`src/rtl/alu_rr_sequencer_pkg.sv`:
```
// Shared definitions for the ALU round-robin sequencer slice.
//   - default operand / function-select widths
//   - function code of the multiplier path
//   - sequencer FSM state type
//   - two-way round-robin pick helper used by rr_arbiter2
package alu_rr_sequencer_pkg;

  localparam int unsigned DATA_W_DEF   = 8;
  localparam int unsigned FSEL_W_DEF   = 4;
  localparam logic [3:0]  MUL_FSEL_DEF = 4'd3;

  typedef enum logic [1:0] {
    IDLE = 2'd0,
    EXEC = 2'd1,
    RESP = 2'd2
  } seq_state_e;

  // One-hot (or zero) winner between two requesters. A lone requester
  // always wins; on contention the one not granted last time wins.
  function automatic logic [1:0] rr_pick(input logic [1:0] valid,
                                         input logic       last_grant);
    logic [1:0] grant;
    grant = valid;
    if (valid == 2'b11) begin
      grant = last_grant ? 2'b01 : 2'b10;
    end
    return grant;
  endfunction

endpackage

```
`src/rtl/alu_rr_sequencer_if.sv`:
```
// Request/response bus between the two issuing requesters and the ALU
// sequencer.
//   req_valid/req_ready  per-requester handshake, [0] = req0, [1] = req1
//   req_fsel/req_a/req_b {req1, req0} packed function select and operands
//   rsp_valid/rsp_ready  shared response handshake
//   rsp_id               requester owning the response
//   rsp_result/rsp_sreg  {mul_high, reg_out} and status flags of the op
// master: requester/response-consumer side; slave: the sequencer.
interface alu_rr_sequencer_if
  import alu_rr_sequencer_pkg::*;
#(
  parameter int unsigned DATA_W = DATA_W_DEF,
  parameter int unsigned FSEL_W = FSEL_W_DEF
);

  logic [1:0]          req_valid;
  logic [1:0]          req_ready;
  logic [2*FSEL_W-1:0] req_fsel;
  logic [2*DATA_W-1:0] req_a;
  logic [2*DATA_W-1:0] req_b;
  logic                rsp_valid;
  logic                rsp_ready;
  logic                rsp_id;
  logic [2*DATA_W-1:0] rsp_result;
  logic [3:0]          rsp_sreg;

  modport master (
    output req_valid, req_fsel, req_a, req_b, rsp_ready,
    input  req_ready, rsp_valid, rsp_id, rsp_result, rsp_sreg
  );

  modport slave (
    input  req_valid, req_fsel, req_a, req_b, rsp_ready,
    output req_ready, rsp_valid, rsp_id, rsp_result, rsp_sreg
  );

endinterface

```
`src/rtl/alu_rr_sequencer_rr_arbiter2.sv`:
```
// rr_arbiter2: combinational two-way round-robin arbiter.
//   valid[1:0]  requests
//   last_grant  index of the requester granted most recently
//   grant[1:0]  one-hot winner, or zero when nothing is requested
module rr_arbiter2
  import alu_rr_sequencer_pkg::*;
(
  input  logic [1:0] valid,
  input  logic       last_grant,
  output logic [1:0] grant
);

  always_comb begin
    grant = rr_pick(valid, last_grant);
  end

endmodule

```
`src/rtl/alu_rr_sequencer.sv`:
```
// alu_rr_sequencer: shares one external combinational ALU between two
// requesters. Accepts one op at a time (round-robin), registers the operands
// onto the ALU inputs, waits a function-dependent settle time, captures the
// ALU outputs and returns them on a single valid/ready response channel.
//   clk, rst_n        clock, synchronous active-low reset
//   bus (slave)       request/response channel, see alu_rr_sequencer_if
//   alu_a/alu_b       registered operands to the ALU (held between ops)
//   alu_fsel          registered function select to the ALU
//   alu_res/alu_mulh  ALU reg_out / mul_high
//   alu_sreg          ALU status flags
module alu_rr_sequencer
  import alu_rr_sequencer_pkg::*;
#(
  parameter int unsigned       DATA_W     = DATA_W_DEF,
  parameter int unsigned       FSEL_W     = FSEL_W_DEF,
  parameter int unsigned       ALU_CYCLES = 1,
  parameter int unsigned       MUL_CYCLES = 3,
  parameter logic [FSEL_W-1:0] MUL_FSEL   = FSEL_W'(MUL_FSEL_DEF)
) (
  input  logic              clk,
  input  logic              rst_n,
  alu_rr_sequencer_if.slave bus,
  output logic [DATA_W-1:0] alu_a,
  output logic [DATA_W-1:0] alu_b,
  output logic [FSEL_W-1:0] alu_fsel,
  input  logic [DATA_W-1:0] alu_res,
  input  logic [DATA_W-1:0] alu_mulh,
  input  logic [3:0]        alu_sreg
);

  localparam int unsigned CNT_W = $clog2(MUL_CYCLES + 1);

  seq_state_e          state;
  logic                last_grant;
  logic [1:0]          grant;
  logic [CNT_W-1:0]    cnt;
  logic                g_sel;
  logic [FSEL_W-1:0]   sel_fsel;
  logic [DATA_W-1:0]   sel_a;
  logic [DATA_W-1:0]   sel_b;
  logic                rsp_valid_q;
  logic                rsp_id_q;
  logic [2*DATA_W-1:0] rsp_result_q;
  logic [3:0]          rsp_sreg_q;

  rr_arbiter2 u_arb (
    .valid      (bus.req_valid),
    .last_grant (last_grant),
    .grant      (grant)
  );

  assign bus.req_ready  = (state == IDLE) ? grant : 2'b00;
  assign bus.rsp_valid  = rsp_valid_q;
  assign bus.rsp_id     = rsp_id_q;
  assign bus.rsp_result = rsp_result_q;
  assign bus.rsp_sreg   = rsp_sreg_q;

  always_comb begin
    g_sel    = grant[1];
    sel_fsel = g_sel ? bus.req_fsel[2*FSEL_W-1 -: FSEL_W] : bus.req_fsel[FSEL_W-1:0];
    sel_a    = g_sel ? bus.req_a[2*DATA_W-1 -: DATA_W]    : bus.req_a[DATA_W-1:0];
    sel_b    = g_sel ? bus.req_b[2*DATA_W-1 -: DATA_W]    : bus.req_b[DATA_W-1:0];
  end

  always_ff @(posedge clk) begin
    if (!rst_n) begin
      state        <= IDLE;
      last_grant   <= 1'b1;
      cnt          <= '0;
      alu_a        <= '0;
      alu_b        <= '0;
      alu_fsel     <= '0;
      rsp_valid_q  <= 1'b0;
      rsp_id_q     <= 1'b0;
      rsp_result_q <= '0;
      rsp_sreg_q   <= '0;
    end else begin
      case (state)
        IDLE: begin
          if (|grant) begin
            alu_a      <= sel_a;
            alu_b      <= sel_b;
            alu_fsel   <= sel_fsel;
            last_grant <= g_sel;
            rsp_id_q   <= g_sel;
            cnt        <= (sel_fsel == MUL_FSEL) ? CNT_W'(MUL_CYCLES) : CNT_W'(ALU_CYCLES);
            state      <= EXEC;
          end
        end
        EXEC: begin
          cnt <= cnt - 1'b1;
          // Last settle cycle: the ALU outputs are final, sample them now.
          if (cnt == CNT_W'(1)) begin
            rsp_result_q <= {alu_mulh, alu_res};
            rsp_sreg_q   <= alu_sreg;
            rsp_valid_q  <= 1'b1;
            state        <= RESP;
          end
        end
        RESP: begin
          if (bus.rsp_ready) begin
            rsp_valid_q <= 1'b0;
            state       <= IDLE;
          end
        end
        default: state <= IDLE;
      endcase
    end
  end

endmodule

```
`src/flat_wrapper.sv`:
```
// flat-port wrapper written by rule: the top's interface ports become plain ports
module alu_rr_sequencer_flat import alu_rr_sequencer_pkg::*;
#(
  parameter int unsigned       DATA_W     = DATA_W_DEF,
  parameter int unsigned       FSEL_W     = FSEL_W_DEF,
  parameter int unsigned       ALU_CYCLES = 1,
  parameter int unsigned       MUL_CYCLES = 3,
  parameter logic [FSEL_W-1:0] MUL_FSEL   = FSEL_W'(MUL_FSEL_DEF)
)
  (clk, rst_n, alu_a, alu_b, alu_fsel, alu_res, alu_mulh, alu_sreg, bus_req_valid, bus_req_fsel, bus_req_a, bus_req_b, bus_rsp_ready, bus_req_ready, bus_rsp_valid, bus_rsp_id, bus_rsp_result, bus_rsp_sreg);
  alu_rr_sequencer_if #(.DATA_W(DATA_W), .FSEL_W(FSEL_W)) bus_i ();
  input  logic clk;
  input  logic rst_n;
  output logic [DATA_W-1:0] alu_a;
  output logic [DATA_W-1:0] alu_b;
  output logic [FSEL_W-1:0] alu_fsel;
  input  logic [DATA_W-1:0] alu_res;
  input  logic [DATA_W-1:0] alu_mulh;
  input  logic [3:0] alu_sreg;
  input wire logic [$bits(bus_i.req_valid)-1:0] bus_req_valid;
  input wire logic [$bits(bus_i.req_fsel)-1:0] bus_req_fsel;
  input wire logic [$bits(bus_i.req_a)-1:0] bus_req_a;
  input wire logic [$bits(bus_i.req_b)-1:0] bus_req_b;
  input wire logic [$bits(bus_i.rsp_ready)-1:0] bus_rsp_ready;
  output wire logic [$bits(bus_i.req_ready)-1:0] bus_req_ready;
  output wire logic [$bits(bus_i.rsp_valid)-1:0] bus_rsp_valid;
  output wire logic [$bits(bus_i.rsp_id)-1:0] bus_rsp_id;
  output wire logic [$bits(bus_i.rsp_result)-1:0] bus_rsp_result;
  output wire logic [$bits(bus_i.rsp_sreg)-1:0] bus_rsp_sreg;
  assign bus_i.req_valid = bus_req_valid;
  assign bus_i.req_fsel = bus_req_fsel;
  assign bus_i.req_a = bus_req_a;
  assign bus_i.req_b = bus_req_b;
  assign bus_i.rsp_ready = bus_rsp_ready;
  assign bus_req_ready = bus_i.req_ready;
  assign bus_rsp_valid = bus_i.rsp_valid;
  assign bus_rsp_id = bus_i.rsp_id;
  assign bus_rsp_result = bus_i.rsp_result;
  assign bus_rsp_sreg = bus_i.rsp_sreg;
  alu_rr_sequencer #(.DATA_W(DATA_W), .FSEL_W(FSEL_W), .ALU_CYCLES(ALU_CYCLES), .MUL_CYCLES(MUL_CYCLES), .MUL_FSEL(MUL_FSEL)) u_core (.clk(clk), .rst_n(rst_n), .bus(bus_i), .alu_a(alu_a), .alu_b(alu_b), .alu_fsel(alu_fsel), .alu_res(alu_res), .alu_mulh(alu_mulh), .alu_sreg(alu_sreg));
endmodule
```
`config.mk`:
```
export PLATFORM = asap7
export DESIGN_NAME = alu_rr_sequencer_flat
export DESIGN_NICKNAME = d
export VERILOG_FILES = /design/src/rtl/alu_rr_sequencer_pkg.sv /design/src/rtl/alu_rr_sequencer_if.sv /design/src/rtl/alu_rr_sequencer_rr_arbiter2.sv /design/src/rtl/alu_rr_sequencer.sv /design/src/flat_wrapper.sv
export SDC_FILE = /design/constraint.sdc
export NUM_CORES = 1
export LEC_CHECK = 0
export ABC_CLOCK_PERIOD_IN_PS = 175
export BUFFER_PORTS_ARGS = -buffer_cell BUFx2_ASAP7_75t_R
export CORE_UTILIZATION = 40
export CORNER = BC
export DETAILED_ROUTE_END_ITERATION = 7
export GPL_ROUTABILITY_DRIVEN = 0
export PLACE_DENSITY = 0.71
export SLEW_MARGIN = 20
export SYNTH_ARGS = -nofsm -noshare
export SYNTH_HDL_FRONTEND = slang
export SYNTH_SLANG_ARGS = --single-unit
```
`constraint.sdc`:
```
# times in ps, capacitances in fF
create_clock -name clk -period 175 [get_ports clk]
set_clock_uncertainty 10 [all_clocks]
set_input_delay 52.5 -clock clk [delete_from_list [all_inputs] [get_ports clk]]
set_output_delay 52.5 -clock clk [all_outputs]
set_load 0.5 [all_outputs]
```
# --- Yosys cells after proc, flatten, opt, wreduce, memory -nomap -nowiden ---
# Cells that the tools add are included.
# W data, S select, Z words.
word_totals:
  regBits: 47
  latchBits: 0
  ramBits: 0
  mem_bits_ro: 0
  in_bits: 65
  word_cells: 44
  n_memories: 0
op_classes:
  add_sub_neg: 1
  mul: 0
  div: 0
  magnitude_cmp: 0
  n_eq_ne: 8
  shifts: 0
  muxes: 16
  bitwise_logic: 0
  reduce_logical: 9
ops:
  columns: ["operator", "count"]
  rows:
  - ["$mux W2", 8]
  - ["$mux W8", 2]
  - ["$pmux W2 S3", 1]
  - ["$reduce_and A2 Y1", 3]
  - ["$reduce_and A3 Y1", 2]
  - ["$eq A2 B1 Y1 const B", 2]
  - ["$eq A2 B2 Y1 const B", 2]
  - ["$eq A4 B2 Y1 const B", 1]
  - ["$mux W4", 1]
  - ["$ne A2 B2 Y1 const B", 2]
  - ["$pmux W2 S2", 1]
  - ["$reduce_bool A2 Y1", 2]
  - ["$logic_not A2 Y1", 1]
  - ["$mux W1", 2]
  - ["$ne A2 B1 Y1 const B", 1]
  - ["$pmux W1 S2", 1]
  - ["$reduce_or A2 Y1", 1]
  - ["$sub A2 B1 Y2 const B", 1]

# --- Longest topological paths before layout ---
# Gate-level depths: netlist of run 1.
logic_depth:
  depth_word: 7
  depth_mapped: 7
  depth_no_buf: 5

# --- Modules after synthesis ---
# From an unflattened synthesis of run 1, not the netlist that was laid out.
hier_totals:
  hier_cells: 269
  area_unflattened_um2: 32.878
modules_own_cells:
  columns: ["module", "instances", "cells_each", "area_each_um2"]
  rows:
  - ["alu_rr_sequencer", 1, 266, 32.601]
  - ["rr_arbiter2", 1, 3, 0.277]

# --- Least setup slack after synthesis of run 1 ---
# Ideal clock, no wire load.
synth_timing:
  path_type: "input-to-output"
  start: "input port bus_req_valid[0]"
  end: "output port bus_req_ready[1]"
  t_arrival_ps: 113.9
  required_time_ps: 112.5
  slack_ps: -1.4
  cell_stages: 4
  path_buffers: 1
  path_cell_list: "INVx2 -> OA21x2 -> BUFx3 -> AND3x1"
synth_via:
  elab_chain_len: 3
synth_lines:
  columns: ["element", "line_no", "rtl"]
  rows:
  - ["from (decl)", "flat_wrapper.sv:20", "input wire logic [$bits(bus_i.req_valid)-1:0] bus_req_valid;"]
  - ["$eq A2 B2 Y1", "alu_rr_sequencer_pkg.sv:24", "if (valid == 2'b11) begin"]
  - ["$mux W2", "alu_rr_sequencer_pkg.sv:24", null]
  - ["$mux W2", "alu_rr_sequencer.sv:52", "assign bus.req_ready = (state == IDLE) ? grant : 2'b00;"]
  - ["to (decl)", "flat_wrapper.sv:25", "output wire logic [$bits(bus_i.req_ready)-1:0] bus_req_ready;"]
# Every way passes these cells.

# --- Worst setup path in the final report of run 1 ---
layout_timing:
  start: "register u_core.last_grant"
  end: "output port bus_req_ready[1]"
layout_via:
  elab_chain_len: 3
layout_lines:
  columns: ["element", "line_no", "rtl"]
  rows:
  - ["from (decl)", "alu_rr_sequencer.sv:34", "logic last_grant;"]
  - ["from (signal assigned)", "alu_rr_sequencer.sv:84", "last_grant <= g_sel;"]
  - ["$mux W2", "alu_rr_sequencer_pkg.sv:25", "grant = last_grant ? 2'b01 : 2'b10;"]
  - ["$mux W2", "alu_rr_sequencer_pkg.sv:24", null]
  - ["$mux W2", "alu_rr_sequencer.sv:52", null]
# Every way passes these cells.

==> summary.txt, run 1 <==
Status
  – Status: complete, but fails checks
  – Failing checks: negative setup slack

Power
  – Pwr Total: 0.00110 W
  – Pwr Density: 24600 nW/µm²
  – VDD IR max: 6.07 mV
  – Leak pwr: 30.4 nW

Logic synthesis
  – Syn. warnings: 1
  – Async S/R FF share, synth: 0
  – Yosys top cell by area: DFFHQNx1
  – Sequential area share after synthesis: 0.416
  – Top-area cell type share of the netlist area: 0.416
  – Synthesized cell area: 32.9 µm²
  – Register bit total from synthesis: 47
  – Largest family of logic cells by synthesized area: simple AND/OR/NAND/NOR gates
  – Xor/xnor share of the synthesized area: 0.00487
  – Synth Area per Inst: 0.123 µm²
  – Syn nets: 332
  – Top FF cell, synth: DFFHQNx1
  – Cells after synthesis: 267
  – Post-synthesis compound-gate area fraction: 0.170
  – Top post-synthesis cells by area: DFFHQNx1 (42%), OA211x2 (14%), AND2x2 (11%), INVx1 (6.0%), NAND2x1 (5.8%)
  – Simple-Gate Fraction of Synth Area: 0.280
  – Synth cell types: 25
  – Adder-cell area share of the yosys netlist: 0

Clock tree
  – CTS H-Tree Depth: 2
  – Max Root-Sink Buffers: 2
  – Clock-pin slew on the worst setup and hold paths: 33 ps
  – Clock Latency Late Sink: 42 ps
  – CTS tree: built
  – CTS Sinks: 47
  – Cts bufs inserted: 5
  – Cts hold-fix bufs: 0
  – CTS root buf: BUFx2

Floorplanning
  – Initial Utilization: 0.410
  – I/O Pins: 109
  – Core footprint: 80.4 µm²
  – Die area: 123 µm²
  – Die span in y: 11.1 µm
  – Row Count: 33
  – Die Wd: 11.1 µm

Timing
  – Slew at the pin closest to its max-slew limit: 33.0 ps
  – RSZ-0062 raised after global routing: yes
  – Fmax: 4740 MHz
  – Post-route setup TNS: -71.6 ps
  – Tcrit/Tclk final: 1.21
  – Hold Vio Cnt, Final: 0
  – Setup violators final: 8
  – Post-layout worst setup margin: -36.1 ps
  – Worst rel slew slack: 0.897
  – Fin. max-slew vios: 0
  – Final min period: 211 ps

Global routing
  – First-pass GRT wire length: 1.18 mm
  – Vias in the first global route: 2663
  – Largest net degree at the start of global routing: 29
  – Global route total overflow: 0
  – Tot GR Track Use: 0.0736

Critical path
  – CP max FO: 4
  – Worst setup path end: bus_req_ready[1]
  – Reg2reg setup slack: -1 ps
  – Crit-path slowest cell: DFFHQNx1
  – Req. time, crit path: 113 ps
  – R2R Path Start: u_core.last_grant
  – Worst Setup Path Type: reg2out
  – Critical path startpoint category: flop
  – CP cell instances: OA21x2, AND3x4, BUFx3
  – CP endpoint kind: primary output
  – Reg2reg path depth: 6
  – CP startpoint: u_core.last_grant
  – Crit path DAT: 149 ps
  – RR Endpoint: u_core.alu_b[0]
  – Max stage delay on crit path: 51 ps

Final layout
  – Nets@finish: 456
  – Area grow syn2layout: 35.9%
  – Antenna cells: 0
  – Share of layout cells above drive strength 1: 0.615
  – Final core occ: 0.557
  – Layout fillers: 478

Place
  – Final HPWL DP: 560 µm
  – Pre-CTS WS: -18.5 ps
  – Port bufs: 108

Routing
  – Residual DRC: 0
  – DRT M2 WL: 283 µm
  – Router iterations before antenna repair: 2
  – DR WL M4: 91 µm
  – Vias: 2702
  – Routed Antenna Nets: 0
  – Routed WL: 753 µm
  – Drt wl/cell: 1.64 µm
  – DR iter-0 viols: 40
  – M3 Wirelength: 332 µm
  – DR vias/cell: 5.90

Hold path
  – Hold Crit Class: in2reg

Flow run
  – MaxCap Viol Count: 0
==> final cells by class <==
| class | instances | area [µm²] | share of cell area |
|---|---|---|---|
| multi-input cells | 153 | 15.1 | 0.338 |
| flip-flops and latches | 47 | 13.7 | 0.306 |
| repair buffers | 137 | 11.1 | 0.249 |
| inverters | 47 | 2.10 | 0.0469 |
| well taps | 66 | 1.92 | 0.0430 |
| clock buffers | 7 | 0.714 | 0.0160 |
| clock inverters | 1 | 0.0729 | 0.00163 |
==> flip-flops by register name (all words and copies together) (netlist names) <==
register               flops
u_core.bus.rsp_sreg        4
u_core.alu_b               8
u_core.cnt                 2
u_core.state               2
u_core.alu_fsel            4
u_core.alu_a               8
u_core.last_grant          1
u_core.bus.rsp_valid       1
u_core.bus.rsp_id          1
u_core.bus.rsp_result     16
==> synthesized netlist by cell type, types with 2 or more instances <==
| cell | number |
|---|---|
| OR3x1 | 22 |
| AND4x2 | 2 |
| AND2x2 | 42 |
| INVx1 | 45 |
| AND3x1 | 3 |
| BUFx2 | 10 |
| OA211x2 | 40 |
| OA21x2 | 6 |
| AND4x1 | 4 |
| DFFHQNx1 | 47 |
| BUFx6f | 3 |
| NOR2x1 | 4 |
| BUFx3 | 5 |
| NAND2x1 | 22 |
| BUFx12f | 2 |
==> metrics by stage <==
stage,std cells,instance area (µm²),hold WS (ps)
global placement,435,42.2,38.4
detailed placement,435,42.2,38.4
finish,458,44.7,16.5
global route,458,44.7,15.3
CTS,447,43.6,16.8
floorplan,267,33.0,37.1
==> routing by layer <==
metal / vias to the layer above / share of wire / GRT usage
M2: 1369 / 0.38 / 0.150
M5: 0 / 0.061 / 0.0317
M4: 52 / 0.12 / 0.0411
M7: - / 0 / 0
M1: 1111 / - / -
M6: 0 / 0 / 0
M3: 170 / 0.44 / 0.139
==> power by group <==
part / internal [W] / switching (W) / total [W]
registers: 0.000482 / 0.0000228 / 0.000505
clock network: 0.0000950 / 0.000133 / 0.000228
logic: 0.000222 / 0.000146 / 0.000368
total: 0.000799 / 0.000302 / 0.00110
==> cell usage in the layout, fill, tap and decap left out, drive strengths merged <==
master,count
OR4,1
NAND2,22
AND3,3
OR2,1
INV,48
OA211,40
AND4,6
AOI21,1
OAI21,1
OA21,6
NAND3,1
DFFHQN,47
XNOR2,1
OR3,23
BUF,144
NOR2,4
AO21,1
AND2,42
==> what timing repair did <==
action	in CTS	in global routing
pin swaps	1	2
resized for setup	4	6
gates cloned	0	3
setup buffers	4	8
setup endpoints to repair	2	45
==> kinds of logic after synthesis <==
kind of cell	count (synthesis)
DFF	47
buffers and inverters	67
AOI/OAI and AO/OA	49
and+or+nand+nor	103
xor gates and xnor gates	1
==> critical path: cells and delay by family (launching register included) <==
family,cells,cell delay (ps)
flops,1,51
compound gates,1,23
simple gates,1,21
buf+inv,1,12
==> how the worst min path moves through the flow <==
stage,from,endpoint,cells past startpoint
final,bus_rsp_ready,u_core.state[1],3
after global routing,alu_res[2],u_core.bus.rsp_result[2],2
after CTS,bus_rsp_ready,u_core.state[1],3
after detailed placement,u_core.bus.rsp_valid,u_core.bus.rsp_valid,2
after global placement,u_core.bus.rsp_valid,u_core.bus.rsp_valid,2
after floorplan,u_core.bus.rsp_valid,u_core.bus.rsp_valid,2
Power figures use the tool's default switching activity.
==> run 2: changes to the inputs <==
--- a/config.mk
+++ b/config.mk
@@ -7,11 +7,11 @@
 export LEC_CHECK = 0
 export ABC_CLOCK_PERIOD_IN_PS = 175
 export BUFFER_PORTS_ARGS = -buffer_cell BUFx2_ASAP7_75t_R
-export CORE_UTILIZATION = 40
+export CORE_UTILIZATION = 44
 export CORNER = BC
 export DETAILED_ROUTE_END_ITERATION = 7
 export GPL_ROUTABILITY_DRIVEN = 0
-export PLACE_DENSITY = 0.71
+export PLACE_DENSITY = 0.77
 export SLEW_MARGIN = 20
 export SYNTH_ARGS = -nofsm -noshare
 export SYNTH_HDL_FRONTEND = slang
==> summary.txt, run 2 (synthesis results as in run 1) <==
Power
  – Sequential share of power: 0.479 (was 0.458)
  – Clk pwr share: 0.174 (was 0.207)
  – Switching share of power: 0.282 (was 0.274)
  – VDD IR max: 6.00 mV (was 6.07 mV)
  – Pwr Density: 23700 nW/µm² (was 24600 nW/µm²)
  – Combinational share of power: 0.347 (was 0.335)
  – Pint: 0.000757 W (was 0.000799 W)
  – Leak pwr: 30.2 nW (was 30.4 nW)
  – Switching Power: 0.000298 W (was 0.000302 W)

Flow run
  – MaxCap Viol Count: 0 (unchanged)

Routing
  – Drt wl/cell: 1.54 µm (was 1.64 µm)
  – Routed Antenna Nets: 0 (unchanged)
  – Vias: 2645 (was 2702)
  – DR iter-0 viols: 40 (unchanged)
  – Routed WL: 701 µm (was 753 µm)
  – Router iterations before antenna repair: 2 (unchanged)
  – Residual DRC: 0 (unchanged)
  – DR vias/cell: 5.83 (was 5.90)

Final layout
  – Max reg flops: 16 (unchanged)
  – Layout fillers: 410 (was 478)
  – Share of layout cells above drive strength 1: 0.617 (was 0.615)
  – Area grow syn2layout: 34.9% (was 35.9%)
  – Most frequent cells in the layout: BUFx2 (112), DFFHQNx1 (46), INVx1 (45), AND2x2 (42), OA211x2 (40) (was BUFx2 (109), DFFHQNx1 (47), INVx1 (45), AND2x2 (42), OA211x2 (40))
  – Antenna cells: 0 (unchanged)
  – Most common cell after layout, fill and taps aside: BUFx2 (unchanged)
  – Nets@finish: 456 (unchanged)
  – Final core occ: 0.618 (was 0.557)

Clock tree
  – Clock-pin slew on the worst setup and hold paths: 31 ps (was 33 ps)
  – Clock Latency Late Sink: 40 ps (was 42 ps)
  – Cts bufs inserted: 5 (unchanged)
  – CTS H-Tree Depth: 2 (unchanged)
  – Cts hold-fix bufs: 0 (unchanged)
  – CTS tree: built (unchanged)
  – Max Root-Sink Buffers: 2 (unchanged)
  – CTS Sinks: 47 (unchanged)
  – CTS root buf: BUFx2 (unchanged)

Critical path
  – Critical path startpoint category: flop (unchanged)
  – RR Endpoint: u_core.alu_b[0] (unchanged)
  – Reg2reg setup slack: -2 ps (was -1 ps)
  – CP max FO: 4 (unchanged)
  – Crit path DAT: 148 ps (was 149 ps)
  – Worst Setup Path Type: reg2out (unchanged)
  – Req. time, crit path: 113 ps (about the same)
  – Reg2reg path depth: 6 (unchanged)
  – CP startpoint: u_core.last_grant (unchanged)
  – R2R Path Start: u_core.last_grant (unchanged)
  – CP endpoint kind: primary output (unchanged)

Global routing
  – First-pass GRT wire length: 1.11 mm (was 1.18 mm)
  – Global route total overflow: 0 (unchanged)
  – Tot GR Track Use: 0.0753 (was 0.0736)
  – Largest net degree at the start of global routing: 29 (unchanged)
  – Vias in the first global route: 2508 (was 2663)

Timing
  – Slew at the pin closest to its max-slew limit: 32.1 ps (was 33.0 ps)
  – Worst rel slew slack: 0.900 (was 0.897)
  – Tcrit/Tclk final: 1.20 (was 1.21)
  – Final min period: 210 ps (was 211 ps)
  – Fmax: 4760 MHz (was 4740 MHz)
  – Hold slack final: 18.1 ps (was 16.5 ps)
  – Setup violators final: 12 (was 8)
  – Hold Vio Cnt, Final: 0 (unchanged)
  – Fin. max-slew vios: 0 (unchanged)
  – RSZ-0062 raised after global routing: yes (unchanged)
  – Post-layout worst setup margin: -35.3 ps (was -36.1 ps)

Floorplanning
  – Die Wd: 10.6 µm (was 11.1 µm)
  – Core footprint: 71.9 µm² (was 80.4 µm²)
  – Die span in y: 10.6 µm (was 11.1 µm)
  – Die area: 113 µm² (was 123 µm²)
  – Initial Utilization: 0.458 (was 0.410)
  – Row Count: 31 (was 33)
  – I/O Pins: 109 (unchanged)

Status
  – Status: complete, but fails checks (unchanged)
  – Failing checks: negative setup slack (unchanged)

Hold path
  – Worst hold stages: 3 (unchanged)
  – Hold Crit Class: in2reg (unchanged)
  – WHS Endpoint: u_core.state[1] (unchanged)
  – Worst Hold Launch: bus_rsp_ready (unchanged)

Place
  – Port bufs: 108 (unchanged)
  – Final HPWL DP: 559 µm (was 560 µm)
## run 2: changes by cell type in the layout (fill, tap and decap cells not counted)
cell | previous run | this run
BUFx12 | 1 | 0
BUFx12f | 1 | 0
BUFx2 | 109 | 112
BUFx3 | 24 | 20
BUFx4 | 1 | 0
BUFx6f | 6 | 9
DFFHQNx1 | 47 | 46
DFFHQNx2 | 0 | 1
INVx3 | 2 | 3
## run 2: how the worst max path moves through the flow
stage	endpoint	slack, ps
after floorplan	bus_req_ready[1]	1
after global placement	u_core.alu_b[0]	-18
after detailed placement	u_core.alu_b[3]	-19
after CTS	bus_req_ready[1]	-38
after global routing	bus_req_ready[1]	-42
final	bus_req_ready[1]	-35
## run 2: what timing repair did
item,in CTS,in global routing
setup buffers,4,9
cloned,0,1
pin swaps,1,2
setup endpoints to repair,2,29
gates resized for setup,7,4
## run 2: metrics by stage
stage | TNS (ps) | power, W | setup slack [ps] | cells | cell area (µm²)
6_report | -81.6 | 0.00105 | -35.3 | 454 | 44.4
5_1_grt | -156 | 0.00109 | -41.7 | 454 | 44.4
4_1_cts | -72.8 | 0.00105 | -37.5 | 444 | 43.3
3_5_place_dp | -389 | 0.000864 | -19.0 | 432 | 42.3
3_3_place_gp | -371 | 0.000861 | -17.8 | 432 | 42.3
2_1_floorplan | 0 | 0.000759 | 1.07 | 267 | 33.0
## run 2: worst max-delay path, stage by stage (launching register included)
cell and delay (ps):
DFFHQNx2 52, OA21x2 22, AND3x4 21, BUFx3 12
## run 2: final cells by class
cell class,count,area (µm²),area share
clock inverter,2,0.146,0.00328
clock buffer,6,0.437,0.00985
tap,62,1.81,0.0407
sequential,47,13.7,0.309
timing repair buffer,137,11.1,0.250
multi-input combinational,153,15.1,0.340
inverter,47,2.10,0.0473
## run 2: metal layers
metal / routed length [µm] / track usage
M2: 258 / 0.156
M3: 297 / 0.135
M4: 101 / 0.0490
M5: 44 / 0.0315
M6: 0 / 0
M7: 0 / 0
## run 2: power by group through the flow
stage / combinational [W] / sequential [W] / clock [W]
after global routing: 0.000384 / 0.000508 / 0.000199
after floorplan: 0.000238 / 0.000521 / 0
after CTS: 0.000352 / 0.000507 / 0.000188
final: 0.000366 / 0.000505 / 0.000184
after detailed placement: 0.000342 / 0.000522 / 0
after global placement: 0.000339 / 0.000522 / 0
==> run 3: changes to the inputs <==
--- a/config.mk
+++ b/config.mk
@@ -12,6 +12,7 @@
 export DETAILED_ROUTE_END_ITERATION = 7
 export GPL_ROUTABILITY_DRIVEN = 0
 export PLACE_DENSITY = 0.77
+export SKIP_CTS_REPAIR_TIMING = 1
 export SLEW_MARGIN = 20
 export SYNTH_ARGS = -nofsm -noshare
 export SYNTH_HDL_FRONTEND = slang
==> summary.txt, run 3 (synthesis results as in run 1) <==
Global routing
  – First-pass GRT wire length: 1.10 mm (was 1.11 mm)
  – Global route total overflow: 0 (unchanged)
  – Tot GR Track Use: 0.0746 (was 0.0753)
  – Vias in the first global route: 2493 (was 2508)
  – Largest net degree at the start of global routing: 29 (unchanged)

Critical path
  – Worst Setup Path Type: reg2out (unchanged)
  – CP endpoint kind: primary output (unchanged)
  – Critical path startpoint category: flop (unchanged)
  – CP max FO: 4 (unchanged)
  – Worst path bufs/invs: 1 (unchanged)
  – Crit path DAT: 149 ps (was 148 ps)
  – Crit-path slowest cell: DFFHQNx2 (unchanged)
  – Req. time, crit path: 113 ps (about the same)
  – Top cell family by delay on the critical path: flip-flops (unchanged)
  – Max stage delay on crit path: 51 ps (was 52 ps)
  – CP cell instances: OA21x2, AND3x1, BUFx3 (was OA21x2, AND3x4, BUFx3)

Clock tree
  – CTS Sinks: 47 (unchanged)
  – Cts bufs inserted: 5 (unchanged)
  – CTS tree: built (unchanged)
  – CTS H-Tree Depth: 2 (unchanged)
  – Clock Latency Late Sink: 41 ps (was 40 ps)
  – Clock-pin slew on the worst setup and hold paths: 31 ps (about the same)
  – CTS root buf: BUFx2 (unchanged)
  – Max Root-Sink Buffers: 2 (unchanged)

Final layout
  – Most common cell after layout, fill and taps aside: BUFx2 (unchanged)
  – Final Non-Filler Cells: 453 (was 454)
  – Antenna cells: 0 (unchanged)
  – Most frequent cells in the layout: BUFx2 (112), DFFHQNx1 (46), INVx1 (45), AND2x2 (42), OA211x2 (40) (unchanged)
  – Post-route cell area: 44.2 µm² (was 44.4 µm²)
  – Area grow syn2layout: 34.2% (was 34.9%)
  – Max reg flops: 16 (unchanged)
  – Final core occ: 0.615 (was 0.618)
  – Nets@finish: 455 (was 456)
  – Share of layout cells above drive strength 1: 0.614 (was 0.617)

Power
  – VDD IR max: 5.91 mV (was 6.00 mV)
  – Pwr Density: 23800 nW/µm² (was 23700 nW/µm²)
  – Leak pwr: 29.9 nW (was 30.2 nW)

Routing
  – DR vias/cell: 5.80 (was 5.83)
  – Router iterations before antenna repair: 2 (unchanged)
  – DR iter-0 viols: 42 (was 40)
  – Routed Antenna Nets: 0 (unchanged)
  – Vias: 2627 (was 2645)
  – Residual DRC: 0 (unchanged)
  – DR WL M4: 100 µm (was 101 µm)
  – DRT M2 WL: 257 µm (was 258 µm)
  – Routed WL: 702 µm (was 701 µm)
  – DR top layer: M5 (unchanged)
  – Drt wl/cell: 1.55 µm (was 1.54 µm)
  – M3 Wirelength: 300 µm (was 297 µm)

Timing
  – Hold Vio Cnt, Final: 0 (unchanged)
  – RSZ-0062 raised after global routing: yes (unchanged)
  – Setup violators final: 15 (was 12)
  – Worst rel slew slack: 0.899 (was 0.900)
  – Final min period: 212 ps (was 210 ps)
  – Slew at the pin closest to its max-slew limit: 32.4 ps (was 32.1 ps)
  – Fin. max-slew vios: 0 (unchanged)
  – Tcrit/Tclk final: 1.21 (was 1.20)
  – Post-layout worst setup margin: -36.8 ps (was -35.3 ps)
  – Fmax: 4720 MHz (was 4760 MHz)
  – Post-route setup TNS: -88.0 ps (was -81.6 ps)

Hold path
  – Hold Crit Class: in2reg (unchanged)

Floorplanning
  – Initial Utilization: 0.458 (unchanged)
  – Row Count: 31 (unchanged)
  – Die area: 113 µm² (unchanged)
  – Die span in y: 10.6 µm (unchanged)
  – I/O Pins: 109 (unchanged)
  – Core footprint: 71.9 µm² (unchanged)
  – Die Wd: 10.6 µm (unchanged)

Place
  – Final HPWL DP: 559 µm (unchanged)
  – Post-Place Cells: 432 (unchanged)
  – Port bufs: 108 (unchanged)
  – Placed Area: 42.3 µm² (unchanged)

Flow run
  – MaxCap Viol Count: 0 (unchanged)

Status
  – Status: complete, but fails checks (unchanged)
  – Failing checks: negative setup slack (unchanged)
[run 3: changes by cell type in the layout (fill, tap and decap cells not counted), sizes merged]
cell  previous run  this run
BUF            143       142
[run 3: power breakdown]
| part | internal (W) | switching [W] |
|---|---|---|
| combinational | 0.000220 | 0.000144 |
| sequential | 0.000482 | 0.0000231 |
| clock | 0.0000530 | 0.000131 |
| total | 0.000755 | 0.000298 |
[run 3: routing by layer]
layer  vias to the layer above  track usage
M2                        1303        0.155
M5                           0       0.0315
M7                           -            0
M1                        1109            -
M3                         164        0.133
M6                           0            0
M4                          51       0.0487
[run 3: stage by stage]
step	hold WS, ps	total power, W	setup slack, ps
5_1_grt	15.3	0.00109	-42.7
2_1_floorplan	37.1	0.000759	1.07
3_5_place_dp	38.2	0.000864	-19.0
3_3_place_gp	38.7	0.000861	-17.8
6_report	18.2	0.00105	-36.8
4_1_cts	17.5	0.00104	-46.6
[run 3: worst min-delay path, stage by stage]
cell,delay (ps)
BUFx2,11
OR3x2,12
AOI21x1,6
[run 3: layout make-up]
class	instances	area, µm²
multi-input cells	153	15.0
well taps	62	1.81
inverters	47	2.10
clock inverters	2	0.146
fillers	412	27.7
repair buffers	136	11.0
flip-flops and latches	47	13.7
clock buffers	6	0.437
[run 3: worst paths after layout]
kind                                              to  slack, ps  depth (start not counted)            startpoint
worst max register to register       u_core.alu_a[7]         -3                          6     u_core.last_grant
worst max-delay path                bus_req_ready[1]        -37                          3     u_core.last_grant
worst min register to register  u_core.bus.rsp_valid         40                          2  u_core.bus.rsp_valid
worst min-delay path                 u_core.state[1]         18                          3         bus_rsp_ready
